Note: the PDK is modified. The flow below ran on ASAP7 with modified .lib files, in which the cells' delays, pin capacitances and power were randomly rescaled. The results are therefore not those of the original ASAP7. The other PDK files (.lef, .gds, wire RC) are unchanged.

--- src/rtl/uart_pkg.sv ---
// uart_pkg: shared types and constants for the UART transmit arbiter slice.
//   arb_state_t     - arbiter FSM state encoding (IDLE, SEND, FRAME)
//   DATA_W          - width of one UART data byte
//   FRAME_TICKS_DEF - default baud ticks per frame: start + 8 data + parity
//                     + stop (11), plus 1 so the stop bit runs its full length
package uart_pkg;

    localparam int DATA_W          = 8;
    localparam int FRAME_TICKS_DEF = 12;

    typedef enum logic [1:0] {
        ST_IDLE  = 2'd0,
        ST_SEND  = 2'd1,
        ST_FRAME = 2'd2
    } arb_state_t;

endpackage

--- src/rtl/uart_rr_picker.sv ---
// uart_rr_picker: combinational round-robin selector.
// Scans the valid vector starting at ptr and wrapping around. The first set
// bit it finds wins.
// Ports:
//   valid [NUM_REQ]  - request flags
//   ptr   [IDX_W]    - index that gets first priority (always < NUM_REQ)
//   grant [NUM_REQ]  - one-hot winner; all zero when nothing is valid
//   idx   [IDX_W]    - index of the winner; 0 when nothing is valid
//   any              - at least one request is valid
module uart_rr_picker #(
    parameter int NUM_REQ = 4,
    parameter int IDX_W   = $clog2(NUM_REQ)
) (
    input  logic [NUM_REQ-1:0] valid,
    input  logic [IDX_W-1:0]   ptr,
    output logic [NUM_REQ-1:0] grant,
    output logic [IDX_W-1:0]   idx,
    output logic               any
);

    int cand;

    always_comb begin
        grant = '0;
        idx   = '0;
        any   = 1'b0;
        cand  = 0;
        for (int k = 0; k < NUM_REQ; k++) begin
            cand = int'(ptr) + k;
            if (cand >= NUM_REQ) begin
                cand = cand - NUM_REQ;
            end
            if (!any && valid[cand]) begin
                any         = 1'b1;
                grant[cand] = 1'b1;
                idx         = IDX_W'(cand);
            end
        end
    end

endmodule

--- src/rtl/uart_tx_arbiter.sv ---
// uart_tx_arbiter: lets NUM_REQ requesters share one uart_tx by round-robin.
// In IDLE it grants one pending requester and latches that requester's byte
// and parity select. SEND then pulses the start strobe for one cycle. FRAME
// counts FRAME_TICKS baud ticks and then returns to IDLE.
// Optional feature macro: UART_TX_ARB_STATS_EN adds the frames_sent counter.
// Ports:
//   clk, reset (async, active-high)
//   req_valid [NUM_REQ]    - per-requester byte pending (level)
//   req_data  [NUM_REQ*8]  - requester i occupies bits [8i+7:8i]
//   req_psel  [NUM_REQ]    - per-requester parity select
//   req_ready [NUM_REQ]    - one-hot acceptance pulse
//   bclk_tx                - baud tick shared with uart_tx
//   send, d_in_tx, p_sel   - interface to uart_tx
//   busy                   - FSM is not in IDLE
//   grant_id               - index of the last accepted requester
//   frames_sent [16]       - completed frames (UART_TX_ARB_STATS_EN only)
//   fsm_state              - current FSM state, for debug and checkers
//
// Handshake: a requester holds req_valid with stable req_data/req_psel until
// it sees req_ready. req_ready is high for exactly one cycle, and the transfer
// happens in that cycle. The requester may drop or change req_valid and its
// data in the following cycle. A requester that drops req_valid before it is
// granted is skipped, and nothing else changes.
module uart_tx_arbiter
    import uart_pkg::*;
#(
    parameter int NUM_REQ     = 4,
    parameter int FRAME_TICKS = FRAME_TICKS_DEF
) (
    input  logic                        clk,
    input  logic                        reset,
    input  logic [NUM_REQ-1:0]          req_valid,
    input  logic [NUM_REQ*DATA_W-1:0]   req_data,
    input  logic [NUM_REQ-1:0]          req_psel,
    output logic [NUM_REQ-1:0]          req_ready,
    input  logic                        bclk_tx,
    output logic                        send,
    output logic [DATA_W-1:0]           d_in_tx,
    output logic                        p_sel,
    output logic                        busy,
    output logic [$clog2(NUM_REQ)-1:0]  grant_id,
`ifdef UART_TX_ARB_STATS_EN
    output logic [15:0]                 frames_sent,
`endif
    output arb_state_t                  fsm_state
);

    localparam int IDX_W  = $clog2(NUM_REQ);
    localparam int TICK_W = $clog2(FRAME_TICKS) + 1;
    localparam logic [TICK_W-1:0] LAST_TICK = TICK_W'(FRAME_TICKS - 1);
    localparam logic [IDX_W-1:0]  LAST_IDX  = IDX_W'(NUM_REQ - 1);

    arb_state_t        state, state_next;
    logic [TICK_W-1:0] tick_cnt, tick_next;
    logic [IDX_W-1:0]  rr_ptr;

    logic [NUM_REQ-1:0] pick_grant;
    logic [IDX_W-1:0]   pick_idx;
    logic               pick_any;
    logic               grant_now;
    logic               frame_done;

    uart_rr_picker #(
        .NUM_REQ (NUM_REQ),
        .IDX_W   (IDX_W)
    ) u_picker (
        .valid (req_valid),
        .ptr   (rr_ptr),
        .grant (pick_grant),
        .idx   (pick_idx),
        .any   (pick_any)
    );

    // A grant happens only in IDLE. It is also blocked while reset is held,
    // because the picker is combinational and would otherwise pulse req_ready
    // during reset.
    assign grant_now  = (state == ST_IDLE) && pick_any && !reset;
    assign frame_done = (state == ST_FRAME) && bclk_tx && (tick_cnt == LAST_TICK);

    assign req_ready = grant_now ? pick_grant : '0;
    assign send      = (state == ST_SEND);
    assign busy      = (state != ST_IDLE);
    assign fsm_state = state;

    always_comb begin
        state_next = state;
        tick_next  = tick_cnt;
        case (state)
            ST_IDLE: begin
                tick_next = '0;
                if (pick_any) begin
                    state_next = ST_SEND;
                end
            end
            ST_SEND: begin
                // A tick that lands on the start strobe is not counted.
                tick_next  = '0;
                state_next = ST_FRAME;
            end
            ST_FRAME: begin
                if (bclk_tx) begin
                    if (tick_cnt == LAST_TICK) begin
                        tick_next  = '0;
                        state_next = ST_IDLE;
                    end else begin
                        tick_next = tick_cnt + 1'b1;
                    end
                end
            end
            default: begin
                tick_next  = '0;
                state_next = ST_IDLE;
            end
        endcase
    end

    always_ff @(posedge clk or posedge reset) begin
        if (reset) begin
            state    <= ST_IDLE;
            tick_cnt <= '0;
        end else begin
            state    <= state_next;
            tick_cnt <= tick_next;
        end
    end

    // The latched outputs stay stable from one grant to the next.
    always_ff @(posedge clk or posedge reset) begin
        if (reset) begin
            rr_ptr   <= '0;
            d_in_tx  <= '0;
            p_sel    <= 1'b0;
            grant_id <= '0;
        end else if (grant_now) begin
            d_in_tx  <= req_data[pick_idx*DATA_W +: DATA_W];
            p_sel    <= req_psel[pick_idx];
            grant_id <= pick_idx;
            rr_ptr   <= (pick_idx == LAST_IDX) ? '0 : pick_idx + 1'b1;
        end
    end

`ifdef UART_TX_ARB_STATS_EN
    always_ff @(posedge clk or posedge reset) begin
        if (reset) begin
            frames_sent <= '0;
        end else if (frame_done) begin
            frames_sent <= frames_sent + 16'd1;
        end
    end
`endif

endmodule

--- config.mk ---
export PLATFORM = asap7
export DESIGN_NAME = uart_tx_arbiter
export DESIGN_NICKNAME = d
export VERILOG_FILES = /design/src/rtl/uart_pkg.sv /design/src/rtl/uart_rr_picker.sv /design/src/rtl/uart_tx_arbiter.sv
export SDC_FILE = /design/constraint.sdc
export NUM_CORES = 1
export LEC_CHECK = 0
export ABC_CLOCK_PERIOD_IN_PS = 510
export BUFFER_PORTS_ARGS = -buffer_cell BUFx4_ASAP7_75t_R
export CORE_MARGIN = 1
export CORE_UTILIZATION = 50
export CORNER = TC
export DETAILED_ROUTE_END_ITERATION = 16
export GPL_ROUTABILITY_DRIVEN = 0
export GPL_TIMING_DRIVEN = 0
export PLACE_DENSITY_LB_ADDON = 0.25
export SLEW_MARGIN = 40
export SYNTH_ARGS = -nofsm -noshare
export SYNTH_HDL_FRONTEND = slang
export SYNTH_HIERARCHICAL = 1
export SYNTH_MINIMUM_KEEP_SIZE = 0
export SYNTH_SLANG_ARGS = --single-unit
export TC_NLDM_LIB_FILES = /design/modified/asap7sc7p5t_AO_RVT_TT_nldm_211120.lib /design/modified/asap7sc7p5t_INVBUF_RVT_TT_nldm_220122.lib /design/modified/asap7sc7p5t_OA_RVT_TT_nldm_211120.lib /design/modified/asap7sc7p5t_SIMPLE_RVT_TT_nldm_211120.lib /design/modified/asap7sc7p5t_SEQ_RVT_TT_nldm_220123.lib
--- constraint.sdc ---
# times in ps, capacitances in fF
create_clock -name clk -period 510 [get_ports clk]
set_input_delay 102 -clock clk [delete_from_list [all_inputs] [get_ports clk]]
set_output_delay 102 -clock clk [all_outputs]
set_load 1 [all_outputs]
--- asap7_excerpts/config.mk ---
# Excerpt of asap7/config.mk
# The design's config.mk overrides what is set with ?=.
export DONT_USE_CELLS          = *x1p*_ASAP7* *xp*_ASAP7*
export DONT_USE_CELLS          += SDF* ICG*
export IO_PLACER_H             ?= M4
export IO_PLACER_V             ?= M5
export MIN_ROUTING_LAYER       ?= M2
export MIN_CLK_ROUTING_LAYER   ?= M4
export MAX_ROUTING_LAYER       ?= M7
--- asap7_excerpts/tech.lef ---
# Excerpt of asap7/lef/asap7_tech_1x_201209.lef
LAYER M1
  TYPE ROUTING ;
  DIRECTION VERTICAL ;
  PITCH 0.036 ;
  WIDTH 0.018 ;
END M1
LAYER M2
  TYPE ROUTING ;
  DIRECTION HORIZONTAL ;
  WIDTH 0.018 ;
  PITCH 0.045 0.036 ;
END M2
LAYER M3
  TYPE ROUTING ;
  DIRECTION VERTICAL ;
  PITCH 0.036 ;
  WIDTH 0.018 ;
END M3
LAYER M4
  TYPE ROUTING ;
  DIRECTION HORIZONTAL ;
  PITCH 0.048 ;
  WIDTH 0.024 ;
END M4
LAYER M5
  TYPE ROUTING ;
  DIRECTION VERTICAL ;
  PITCH 0.048 ;
  WIDTH 0.024 ;
END M5
LAYER M6
  TYPE ROUTING ;
  DIRECTION HORIZONTAL ;
  PITCH 0.064 ;
  WIDTH 0.032 ;
END M6
LAYER M7
  TYPE ROUTING ;
  DIRECTION VERTICAL ;
  PITCH 0.064 ;
  WIDTH 0.032 ;
  TYPE ROUTING ;
  DIRECTION VERTICAL ;
END M7
# Excerpt of asap7/lef/asap7sc7p5t_28_R_1x_220121a.lef
SITE asap7sc7p5t
  CLASS CORE ;
  SIZE 0.054 BY 0.270 ;
END asap7sc7p5t
--- asap7_excerpts/setRC.tcl ---
# Excerpt of asap7/setRC.tcl
# Resistance in kohm and capacitance in fF, per um of wire. Final timing uses extracted values instead.
set_layer_rc -layer M2 -resistance 4.62311E-02 -capacitance 1.84542E-01
set_layer_rc -layer M3 -resistance 3.63251E-02 -capacitance 1.53955E-01
set_layer_rc -layer M4 -resistance 2.03083E-02 -capacitance 1.89434E-01
set_layer_rc -layer M5 -resistance 1.93005E-02 -capacitance 1.71593E-01
set_layer_rc -layer M6 -resistance 1.18619E-02 -capacitance 1.76146E-01
set_layer_rc -layer M7 -resistance 1.25311E-02 -capacitance 1.47030E-01
set_wire_rc -signal -resistance 3.23151E-02 -capacitance 1.73323E-01
set_wire_rc -clock -resistance 5.13971E-02 -capacitance 1.44549E-01
--- asap7_excerpts/modified/cells.lib ---
/* modified .lib: these are not the original PDK's values */
/* An excerpt, not the whole library; the values are the modified ones that the flow read. Cells:
   for some kinds of gate, the type with the most total area after synthesis. Some cells of the
   worst setup path after layout are included. Delay tables are given for some arcs of that path,
   cut to the rows and columns near its slews and loads. Further tables are examples, with their
   first few index points only. All files have the units and conditions of the first. Everything
   else is left out. */
/* /design/modified/asap7sc7p5t_AO_RVT_TT_nldm_211120.lib (modified) */
library (asap7sc7p5t_AO_RVT_TT_nldm_211120) {
  delay_model : table_lookup;
  capacitive_load_unit (1,ff);
  leakage_power_unit : "1pW";
  time_unit : "1ps";
  voltage_unit : "1V";
  nom_voltage : 0.7;
  lu_table_template (delay_template_7x7_x1) {
    variable_1 : input_net_transition;
    variable_2 : total_output_net_capacitance;
  }
  cell (AO21x1_ASAP7_75t_R) {
    area : 0.08748;
    leakage_power () {
      value : 144.386;
    }
    pin (Y) {
      direction : output;
      function : "(A1 * A2) + (B)";
      timing () {
        related_pin : "A1";
        timing_sense : positive_unate;
        timing_type : combinational;
        cell_rise (delay_template_7x7_x1) {
          index_1 ("5, 10");
          index_2 ("0.72, 1.44");
          values ( \
            "12.7897, 15.2999", \
            "13.6395, 16.1486" \
          );
        }
      }
    }
    pin (A1) {
      direction : input;
      capacitance : 0.522663;
      rise_capacitance : 0.522663;
      fall_capacitance : 0.51463;
    }
    pin (A2) {
      direction : input;
      capacitance : 0.535819;
      rise_capacitance : 0.535819;
      fall_capacitance : 0.535433;
    }
    pin (B) {
      direction : input;
      capacitance : 0.536493;
      rise_capacitance : 0.530639;
      fall_capacitance : 0.536493;
    }
  }
}
/* /design/modified/asap7sc7p5t_INVBUF_RVT_TT_nldm_220122.lib (modified) */
library (asap7sc7p5t_INVBUF_RVT_TT_nldm_211120) {
  lu_table_template (delay_template_7x7_x1) {
    variable_1 : input_net_transition;
    variable_2 : total_output_net_capacitance;
  }
  cell (BUFx3_ASAP7_75t_R) {
    area : 0.08748;
    leakage_power () {
      value : 198.497;
    }
    pin (Y) {
      direction : output;
      function : "A";
      timing () {
        related_pin : "A";
        timing_sense : positive_unate;
        timing_type : combinational;
        cell_fall (delay_template_7x7_x1) {
          index_1 ("5, 10, 20");
          index_2 ("5.76, 11.52");
          values ( \
            "17.8741, 23.1276", \
            "19.2156, 24.487", \
            "22.0985, 27.2361" \
          );
        }
      }
    }
    pin (A) {
      direction : input;
      capacitance : 0.541447;
      rise_capacitance : 0.541447;
      fall_capacitance : 0.541427;
    }
  }
  cell (BUFx4_ASAP7_75t_R) {
    area : 0.10206;
    pin (Y) {
      direction : output;
      function : "A";
      timing () {
        related_pin : "A";
        timing_sense : positive_unate;
        timing_type : combinational;
        cell_fall (delay_template_7x7_x1) {
          index_1 ("5, 10, 20");
          index_2 ("2.88, 5.76");
          values ( \
            "20.7251, 23.6058", \
            "22.0363, 24.9002", \
            "24.8633, 27.7371" \
          );
        }
      }
    }
    pin (A) {
      direction : input;
      capacitance : 0.463326;
      rise_capacitance : 0.463326;
      fall_capacitance : 0.463191;
    }
  }
  cell (INVx1_ASAP7_75t_R) {
    area : 0.04374;
    leakage_power () {
      value : 39.3923;
    }
    pin (Y) {
      direction : output;
      function : "!A";
      timing () {
        related_pin : "A";
        timing_sense : negative_unate;
        timing_type : combinational;
        cell_rise (delay_template_7x7_x1) {
          index_1 ("5, 10");
          index_2 ("0.72, 1.44, 2.88");
          values ( \
            "5.94015, 8.46348, 13.3949", \
            "7.48145, 9.98967, 14.8891" \
          );
        }
      }
    }
    pin (A) {
      direction : input;
      capacitance : 0.51454;
      rise_capacitance : 0.51454;
      fall_capacitance : 0.514307;
    }
  }
}
/* /design/modified/asap7sc7p5t_OA_RVT_TT_nldm_211120.lib (modified) */
library (asap7sc7p5t_OA_RVT_TT_nldm_211120) {
  lu_table_template (delay_template_7x7_x1) {
    variable_1 : input_net_transition;
    variable_2 : total_output_net_capacitance;
  }
  power_lut_template (power_template_7x7_x1) {
    variable_1 : input_transition_time;
    variable_2 : total_output_net_capacitance;
  }
  cell (OA211x2_ASAP7_75t_R) {
    area : 0.11664;
    leakage_power () {
      value : 125.172;
    }
    pin (Y) {
      direction : output;
      function : "(A1 * B * C) + (A2 * B * C)";
      timing () {
        related_pin : "A1";
        timing_sense : positive_unate;
        timing_type : combinational;
        cell_rise (delay_template_7x7_x1) {
          index_1 ("5, 10, 20");
          index_2 ("1.44, 2.88");
          values ( \
            "18.2344, 21.1364", \
            "19.2111, 22.1166", \
            "21.3564, 24.2514" \
          );
        }
      }
      internal_power () {
        related_pin : "C";
        when : "(!A1 * A2 * B)";
        rise_power (power_template_7x7_x1) {
          index_1 ("5, 10, 20");
          index_2 ("1.44, 2.88");
          values ( \
            "0.122242, 0.126257", \
            "0.120962, 0.125068", \
            "0.12005, 0.123841" \
          );
        }
      }
    }
    pin (A1) {
      direction : input;
      capacitance : 0.449045;
      rise_capacitance : 0.444473;
      fall_capacitance : 0.449045;
    }
    pin (A2) {
      direction : input;
      capacitance : 0.475555;
      rise_capacitance : 0.475319;
      fall_capacitance : 0.475555;
    }
    pin (B) {
      direction : input;
      capacitance : 0.362307;
      rise_capacitance : 0.362307;
      fall_capacitance : 0.356545;
    }
    pin (C) {
      direction : input;
      capacitance : 0.372098;
      rise_capacitance : 0.372098;
      fall_capacitance : 0.364188;
    }
  }
}
/* /design/modified/asap7sc7p5t_SIMPLE_RVT_TT_nldm_211120.lib (modified) */
library (asap7sc7p5t_SIMPLE_RVT_TT_nldm_211120) {
  lu_table_template (delay_template_7x7_x1) {
    variable_1 : input_net_transition;
    variable_2 : total_output_net_capacitance;
  }
  power_lut_template (power_template_7x7_x1) {
    variable_1 : input_transition_time;
    variable_2 : total_output_net_capacitance;
  }
  cell (AND3x1_ASAP7_75t_R) {
    area : 0.08748;
    leakage_power () {
      value : 59.4484;
    }
    pin (Y) {
      direction : output;
      function : "(A * B * C)";
      timing () {
        related_pin : "C";
        timing_sense : positive_unate;
        timing_type : combinational;
        cell_fall (delay_template_7x7_x1) {
          index_1 ("10, 20");
          index_2 ("0.72, 1.44");
          values ( \
            "13.3066, 15.406", \
            "15.9838, 18.077" \
          );
        }
      }
    }
    pin (A) {
      direction : input;
      capacitance : 0.566165;
      rise_capacitance : 0.565538;
      fall_capacitance : 0.566165;
    }
    pin (B) {
      direction : input;
      capacitance : 0.530894;
      rise_capacitance : 0.530894;
      fall_capacitance : 0.519457;
    }
    pin (C) {
      direction : input;
      capacitance : 0.530198;
      rise_capacitance : 0.530198;
      fall_capacitance : 0.517706;
    }
  }
  cell (NAND2x1_ASAP7_75t_R) {
    area : 0.08748;
    leakage_power () {
      value : 90.3231;
    }
    pin (Y) {
      direction : output;
      function : "(!A) + (!B)";
      timing () {
        related_pin : "A";
        timing_sense : negative_unate;
        timing_type : combinational;
        cell_rise (delay_template_7x7_x1) {
          index_1 ("5, 10");
          index_2 ("0.72, 1.44, 2.88");
          values ( \
            "10.9997, 14.1418, 20.2702", \
            "12.818, 16.0632, 22.1712" \
          );
        }
      }
      internal_power () {
        related_pin : "B";
        rise_power (power_template_7x7_x1) {
          index_1 ("5, 10, 20");
          index_2 ("0.72, 1.44, 2.88");
          values ( \
            "0.205529, 0.213704, 0.220326", \
            "0.197443, 0.203849, 0.211258", \
            "0.189444, 0.194318, 0.201701" \
          );
        }
      }
    }
    pin (A) {
      direction : input;
      capacitance : 0.782245;
      rise_capacitance : 0.782245;
      fall_capacitance : 0.753637;
    }
    pin (B) {
      direction : input;
      capacitance : 0.782361;
      rise_capacitance : 0.781186;
      fall_capacitance : 0.782361;
    }
  }
  cell (NOR3x1_ASAP7_75t_R) {
    area : 0.16038;
    leakage_power () {
      value : 102.118;
    }
    pin (Y) {
      direction : output;
      function : "(!A * !B * !C)";
      timing () {
        related_pin : "A";
        timing_sense : negative_unate;
        timing_type : combinational;
        cell_rise (delay_template_7x7_x1) {
          index_1 ("5, 10");
          index_2 ("0.72, 1.44");
          values ( \
            "5.68128, 7.53368", \
            "6.51626, 8.42003" \
          );
        }
      }
    }
    pin (A) {
      direction : input;
      capacitance : 1.46058;
      rise_capacitance : 1.46058;
      fall_capacitance : 1.45716;
    }
    pin (B) {
      direction : input;
      capacitance : 1.41881;
      rise_capacitance : 1.36194;
      fall_capacitance : 1.41881;
    }
    pin (C) {
      direction : input;
      capacitance : 1.37107;
      rise_capacitance : 1.30819;
      fall_capacitance : 1.37107;
    }
  }
  cell (OR3x1_ASAP7_75t_R) {
    area : 0.08748;
    leakage_power () {
      value : 72.1141;
    }
    pin (Y) {
      direction : output;
      function : "(A) + (B) + (C)";
    }
    pin (A) {
      direction : input;
      capacitance : 0.508698;
      rise_capacitance : 0.508698;
      fall_capacitance : 0.506894;
    }
    pin (B) {
      direction : input;
      capacitance : 0.475633;
      rise_capacitance : 0.465899;
      fall_capacitance : 0.475633;
    }
    pin (C) {
      direction : input;
      capacitance : 0.475879;
      rise_capacitance : 0.465237;
      fall_capacitance : 0.475879;
    }
  }
  cell (OR4x1_ASAP7_75t_R) {
    area : 0.10206;
    pin (Y) {
      direction : output;
      function : "(A) + (B) + (C) + (D)";
      timing () {
        related_pin : "C";
        timing_sense : positive_unate;
        timing_type : combinational;
        cell_fall (delay_template_7x7_x1) {
          index_1 ("10, 20");
          index_2 ("0.72, 1.44, 2.88");
          values ( \
            "29.2475, 32.4633, 37.6827", \
            "30.8445, 34.0724, 39.2776" \
          );
        }
      }
    }
    pin (A) {
      direction : input;
      capacitance : 0.51271;
      rise_capacitance : 0.51271;
      fall_capacitance : 0.509548;
    }
    pin (B) {
      direction : input;
      capacitance : 0.474595;
      rise_capacitance : 0.465324;
      fall_capacitance : 0.474595;
    }
    pin (C) {
      direction : input;
      capacitance : 0.471088;
      rise_capacitance : 0.461845;
      fall_capacitance : 0.471088;
    }
    pin (D) {
      direction : input;
      capacitance : 0.48782;
      rise_capacitance : 0.477121;
      fall_capacitance : 0.48782;
    }
  }
  cell (TIEHIx1_ASAP7_75t_R) {
    area : 0.04374;
    leakage_power () {
      value : 0.543636;
    }
    pin (H) {
      direction : output;
      function : "1";
    }
  }
  cell (XOR2x2_ASAP7_75t_R) {
    area : 0.16038;
    leakage_power () {
      value : 253.653;
    }
    pin (Y) {
      direction : output;
      function : "(A * !B) + (!A * B)";
      timing () {
        related_pin : "A";
        timing_sense : positive_unate;
        timing_type : combinational;
        when : "!B";
        cell_rise (delay_template_7x7_x1) {
          index_1 ("5, 10");
          index_2 ("1.44, 2.88");
          values ( \
            "12.7665, 14.9317", \
            "13.4351, 15.5987" \
          );
        }
      }
    }
    pin (A) {
      direction : input;
      capacitance : 0.718253;
      rise_capacitance : 0.654535;
      fall_capacitance : 0.718253;
    }
    pin (B) {
      direction : input;
      capacitance : 0.758184;
      rise_capacitance : 0.758184;
      fall_capacitance : 0.752183;
    }
  }
}
/* /design/modified/asap7sc7p5t_SEQ_RVT_TT_nldm_220123.lib (modified) */
library (asap7sc7p5t_SEQ_RVT_TT_nldm_220123) {
  lu_table_template (delay_template_7x7) {
    variable_1 : input_net_transition;
    variable_2 : total_output_net_capacitance;
  }
  power_lut_template (passive_power_template_7x1) {
    variable_1 : input_transition_time;
  }
  cell (DFFASRHQNx1_ASAP7_75t_R) {
    area : 0.37908;
    leakage_power () {
      value : 288.555;
    }
    pin (QN) {
      direction : output;
      function : "IQN";
      timing () {
        related_pin : "CLK";
        timing_sense : non_unate;
        timing_type : rising_edge;
        cell_rise (delay_template_7x7) {
          index_1 ("5, 10, 20");
          index_2 ("0.72, 1.44, 2.88");
          values ( \
            "52.3117, 57.6021, 66.3016", \
            "54.0709, 59.3595, 68.065", \
            "57.4934, 62.7997, 71.4958" \
          );
        }
      }
    }
    pin (CLK) {
      direction : input;
      capacitance : 0.536963;
      rise_capacitance : 0.536963;
      fall_capacitance : 0.534871;
      internal_power () {
        when : "(!D * !RESETN * !SETN * !QN)";
        rise_power (passive_power_template_7x1) {
          index_1 ("5, 10");
          values ( \
            "0.237642, 0.235056" \
          );
        }
      }
    }
    pin (D) {
      direction : input;
      capacitance : 0.651548;
      rise_capacitance : 0.651548;
      fall_capacitance : 0.648156;
    }
    pin (RESETN) {
      direction : input;
      capacitance : 0.858156;
      rise_capacitance : 0.858156;
      fall_capacitance : 0.855296;
    }
    pin (SETN) {
      direction : input;
      capacitance : 1.25216;
      rise_capacitance : 1.2496;
      fall_capacitance : 1.25216;
    }
    ff (IQN,IQNN) {
      clear : "!SETN";
      clocked_on : "CLK";
      next_state : "!D";
      preset : "!RESETN";
    }
  }
}
Results with the modified .lib:
* Use of the excerpt's cells after synthesis *
instances and area
  cell type                      number  area of all instances (µm²)
  DFFASRHQNx1                    20      7.582
  OA211x2                        23      2.683
  NAND2x1                        21      1.837
  INVx1                          39      1.706
  AO21x1                         10      0.875
  OR3x1                          10      0.875
  AND3x1                         7       0.612
  BUFx3                          7       0.612
  XOR2x2                         2       0.321
  NOR3x1                         1       0.160
  OR4x1                          1       0.102
  TIEHIx1                        1       0.044
  types not in the excerpt (20)  52      6.051
  total                          194     23.459

* Slew, load and delay along the final worst setup path *
Loads are pin plus wire capacitance. Wire resistance can move a delay away from a plain table lookup.

launch
  path type = input port to output port
  arrival at the input port = 102.0 ps

arc by arc
  cell type  timing arc  edges       wire delay to the input (ps)  input slew (ps)  fanout  output load (fF)  arc delay (ps)  output arrival (ps)
  BUFx4      A->Y        fall->fall  0.0                           0.1              2       1.19              17.7            119.8
  BUFx3      A->Y        fall->fall  0.1                           8.1              10      8.09              20.5            140.3
  OR4x1      C->Y        fall->fall  0.9                           19.1             1       0.97              31.8            172.9
  AND3x1     C->Y        fall->fall  0.1                           12.4             2       1.42              15.9            189.0
  BUFx3      A->Y        fall->fall  0.1                           10.8             10      7.46              20.1            209.2
  AND3x1     C->Y        fall->fall  1.7                           19.0             1       0.64              15.5            226.4
  BUFx4      A->Y        fall->fall  0.1                           7.7              1       1.22              19.7            246.2

end of the path
  arrival time = 246.3 ps
  data required time = 408.0 ps
  setup slack = 161.7 ps

Results with the modified .lib:
==> results.txt <==
Final HPWL DP -> 402 µm
Power Total -> 0.000285 W
vias -> 1,917
RSZ-0062 raised after global routing -> false
first-pass GRT wire length -> 794 µm
final WL -> 482 µm
drt pass-1 iters -> 3
Num CTS Buffers -> 3
Fin. Hold Viols -> 0
Sequential Area -> 7.58 µm²
CTS clk-pin slew, worst paths -> 28 ps
Setup crit start kind -> input pin
Post-Syn Area per Cell -> 0.121 µm²
Synth async-reset ratio -> 100%
post-synth top area share -> 32.3%
Starting DRT DRC Count -> 44
post-route clock period utilization -> 68.3%
MaxCap Viol Count -> 0
DRT antenna net count -> 0
M4 wire length -> 52 µm
die height -> 8.85 µm
#FFs+latches synth -> 20
drt drc -> 0
Highest Clock Rate -> 2870 MHz
num ports -> 62
Diodes inserted -> 0
clk root buf -> BUFx2
Final min period -> 348 ps
share of cells above drive strength 1 -> 45.7%
CTS Sinks -> 20
gr ovfl total -> 0
YS warnings -> 33
leakage power -> 23.2 nW
H-tree depth -> 1
area of the multi-input gates -> 11.9 µm²
Area Growth Syn to Fin -> 36.8%
largest net degree at the start of global routing -> 30
critical path capture point type -> primary output
TritonCTS clock tree -> built
setup tns final -> 0 ps
Slew @ Worst Pin -> 106 ps
Post-Syn Instances -> 194
Max stage delay on crit path -> 32 ps
post-placement cell area -> 31.9 µm²
Distinct cells, synth -> 32
Crit-path slowest cell -> OR4x1
vias in the first global route -> 1,897
Via density -> 5.88
WL/cell -> 1.48 µm
Layout Skew -> 2.89 ps
post-CTS setup buffers -> 0
status -> finished clean
Initial Util -> 51.1%
M2 wire length -> 159 µm
# setup viols final -> 0
post-synth top area cell -> DFFASRHQNx1
die area -> 78.3 µm²
die span in x -> 8.85 µm
Port Buffers -> 60
row cnt -> 25
number of gates resized after CTS -> 0
CTS Buffer Depth -> 2
number of fill cells -> 267
crit path cell chain -> BUFx4 -> BUFx3 -> OR4x1 -> AND3x1 -> BUFx3 -> AND3x1 -> BUFx4
Worst EP required -> 408 ps
Cell Area, Synth -> 23.5 µm²
Peak supply drop -> 2020 µV
crit path DAT -> 246 ps
sequential share of the synthesized area -> 32.3%
Hold Crit Class -> register to register
crit path kind -> input pin to primary output
most common cell in the netlist -> INVx1
WHS -> 51.6 ps
Rel. slew slack -> 66.9%
most frequent cells after synthesis -> 39 x INVx1, 23 x OA211x2, 21 x NAND2x1, 20 x DFFASRHQNx1, 12 x OAI21x1
M3 Wirelength -> 226 µm
PwrDens -> 8870 nW/µm²
core area -> 45.9 µm²
Clk Latency, worst-skew pair -> 35 ps
Post-CTS Hold Fix Bufs -> 0
Total Nets Final -> 321
Max Slew Vio Count -> 0
dominant cells by area after synthesis -> DFFASRHQNx1 32%, OA211x2 11%, NAND2x1 7.8%
global-route usage over all layers -> 7.87%
CP max FO -> 10
Post-synth top flop -> DFFASRHQNx1
final instance area -> 32.1 µm²
report_power, final:
group          internal, W  switching, W  leakage (nW)
registers        0.0000615     0.0000111          3.36
logic             0.000103     0.0000887          19.7
clock network   0.00000608     0.0000143         0.198
kinds of logic (layout without fill, tap and decap cells):
group / count (synthesis) / after routing / synth area share, %
xor gates and xnor gates: 3 / 3 / 2.05
AOI/OAI and AO/OA: 60 / 60 / 29.1
DFF: 20 / 20 / 32.3
and+or+nand+nor: 49 / 49 / 19.6
other: 1 / 20 / 0.186
buffers and inverters: 61 / 124 / 16.8
layer usage:
metal / share of wire, % / global-route usage [%]
M2: 33 / 15.9
M3: 47 / 14.9
M4: 11 / 2.72
M5: 9.1 / 5.19
M6: 0 / 0
M7: 0 / 0
placed cells by master (no fill, tap or decap):
cell / instances
BUFx4: 60
INVx1: 39
OA211x2: 23
NAND2x1: 21
DFFASRHQNx1: 20
TIEHIx1: 20
OAI21x1: 12
AO21x1: 10
OR3x1: 10
BUFx2: 9
BUFx3: 7
AND3x1: 7
OA21x2: 5
BUFx6f: 4
AND2x2: 4
AOI21x1: 4
INVx2: 2
XOR2x2: 2
AO221x2: 2
AOI22x1: 2
NOR2x2: 1
AND5x1: 1
NOR3x1: 1
XNOR2x2: 1
OR5x2: 1
AND2x4: 1
OR2x4: 1
BUFx12f: 1
INVx8: 1
OAI22x1: 1
INVx3: 1
AO22x1: 1
OR4x1: 1
flip-flops by register name, summed over array words and instances (netlist names):
signal and count:
rr_ptr 2, p_sel 1, tick_cnt 5, d_in_tx 8
grant_id 2, fsm_state 2
worst paths after layout:
kind | startpoint | to | slack [ps] | cells past startpoint
max reg2reg | rr_ptr[0] | d_in_tx[4] | 253 | 8
max in group asynchronous | reset | d_in_tx[0] | 380 | 3
min reg2reg | d_in_tx[3] | d_in_tx[3] | 52 | 1
max | req_valid[0] | req_ready[1] | 162 | 7
min | d_in_tx[3] | d_in_tx[3] | 52 | 1
min in group asynchronous | reset | fsm_state[0] | 98 | 3
worst max-delay path: cells and delay by family:
kind	cells	cell delay [ps]
buf+inv	4	78
simple gates	3	63
per-stage QoR:
stage | setup slack (ps) | cells | utilization [%]
detailed placement | 164 | 323 | 69.4
global placement | 164 | 323 | 69.4
CTS | 163 | 326 | 69.9
global route | 159 | 326 | 69.9
finish | 162 | 326 | 69.9
floorplan | 210 | 213 | -
area by class of cell:
cell class	instances	share of cell area, %
tap	50	4.54
timing repair buffer	60	19.1
buffer	18	5.91
clock buffer	3	0.682
tie	20	2.73
sequential	20	23.6
inverter	43	6.36
multi-input combinational	112	37.1
No activity file was read; power rests on OpenSTA's default activity.
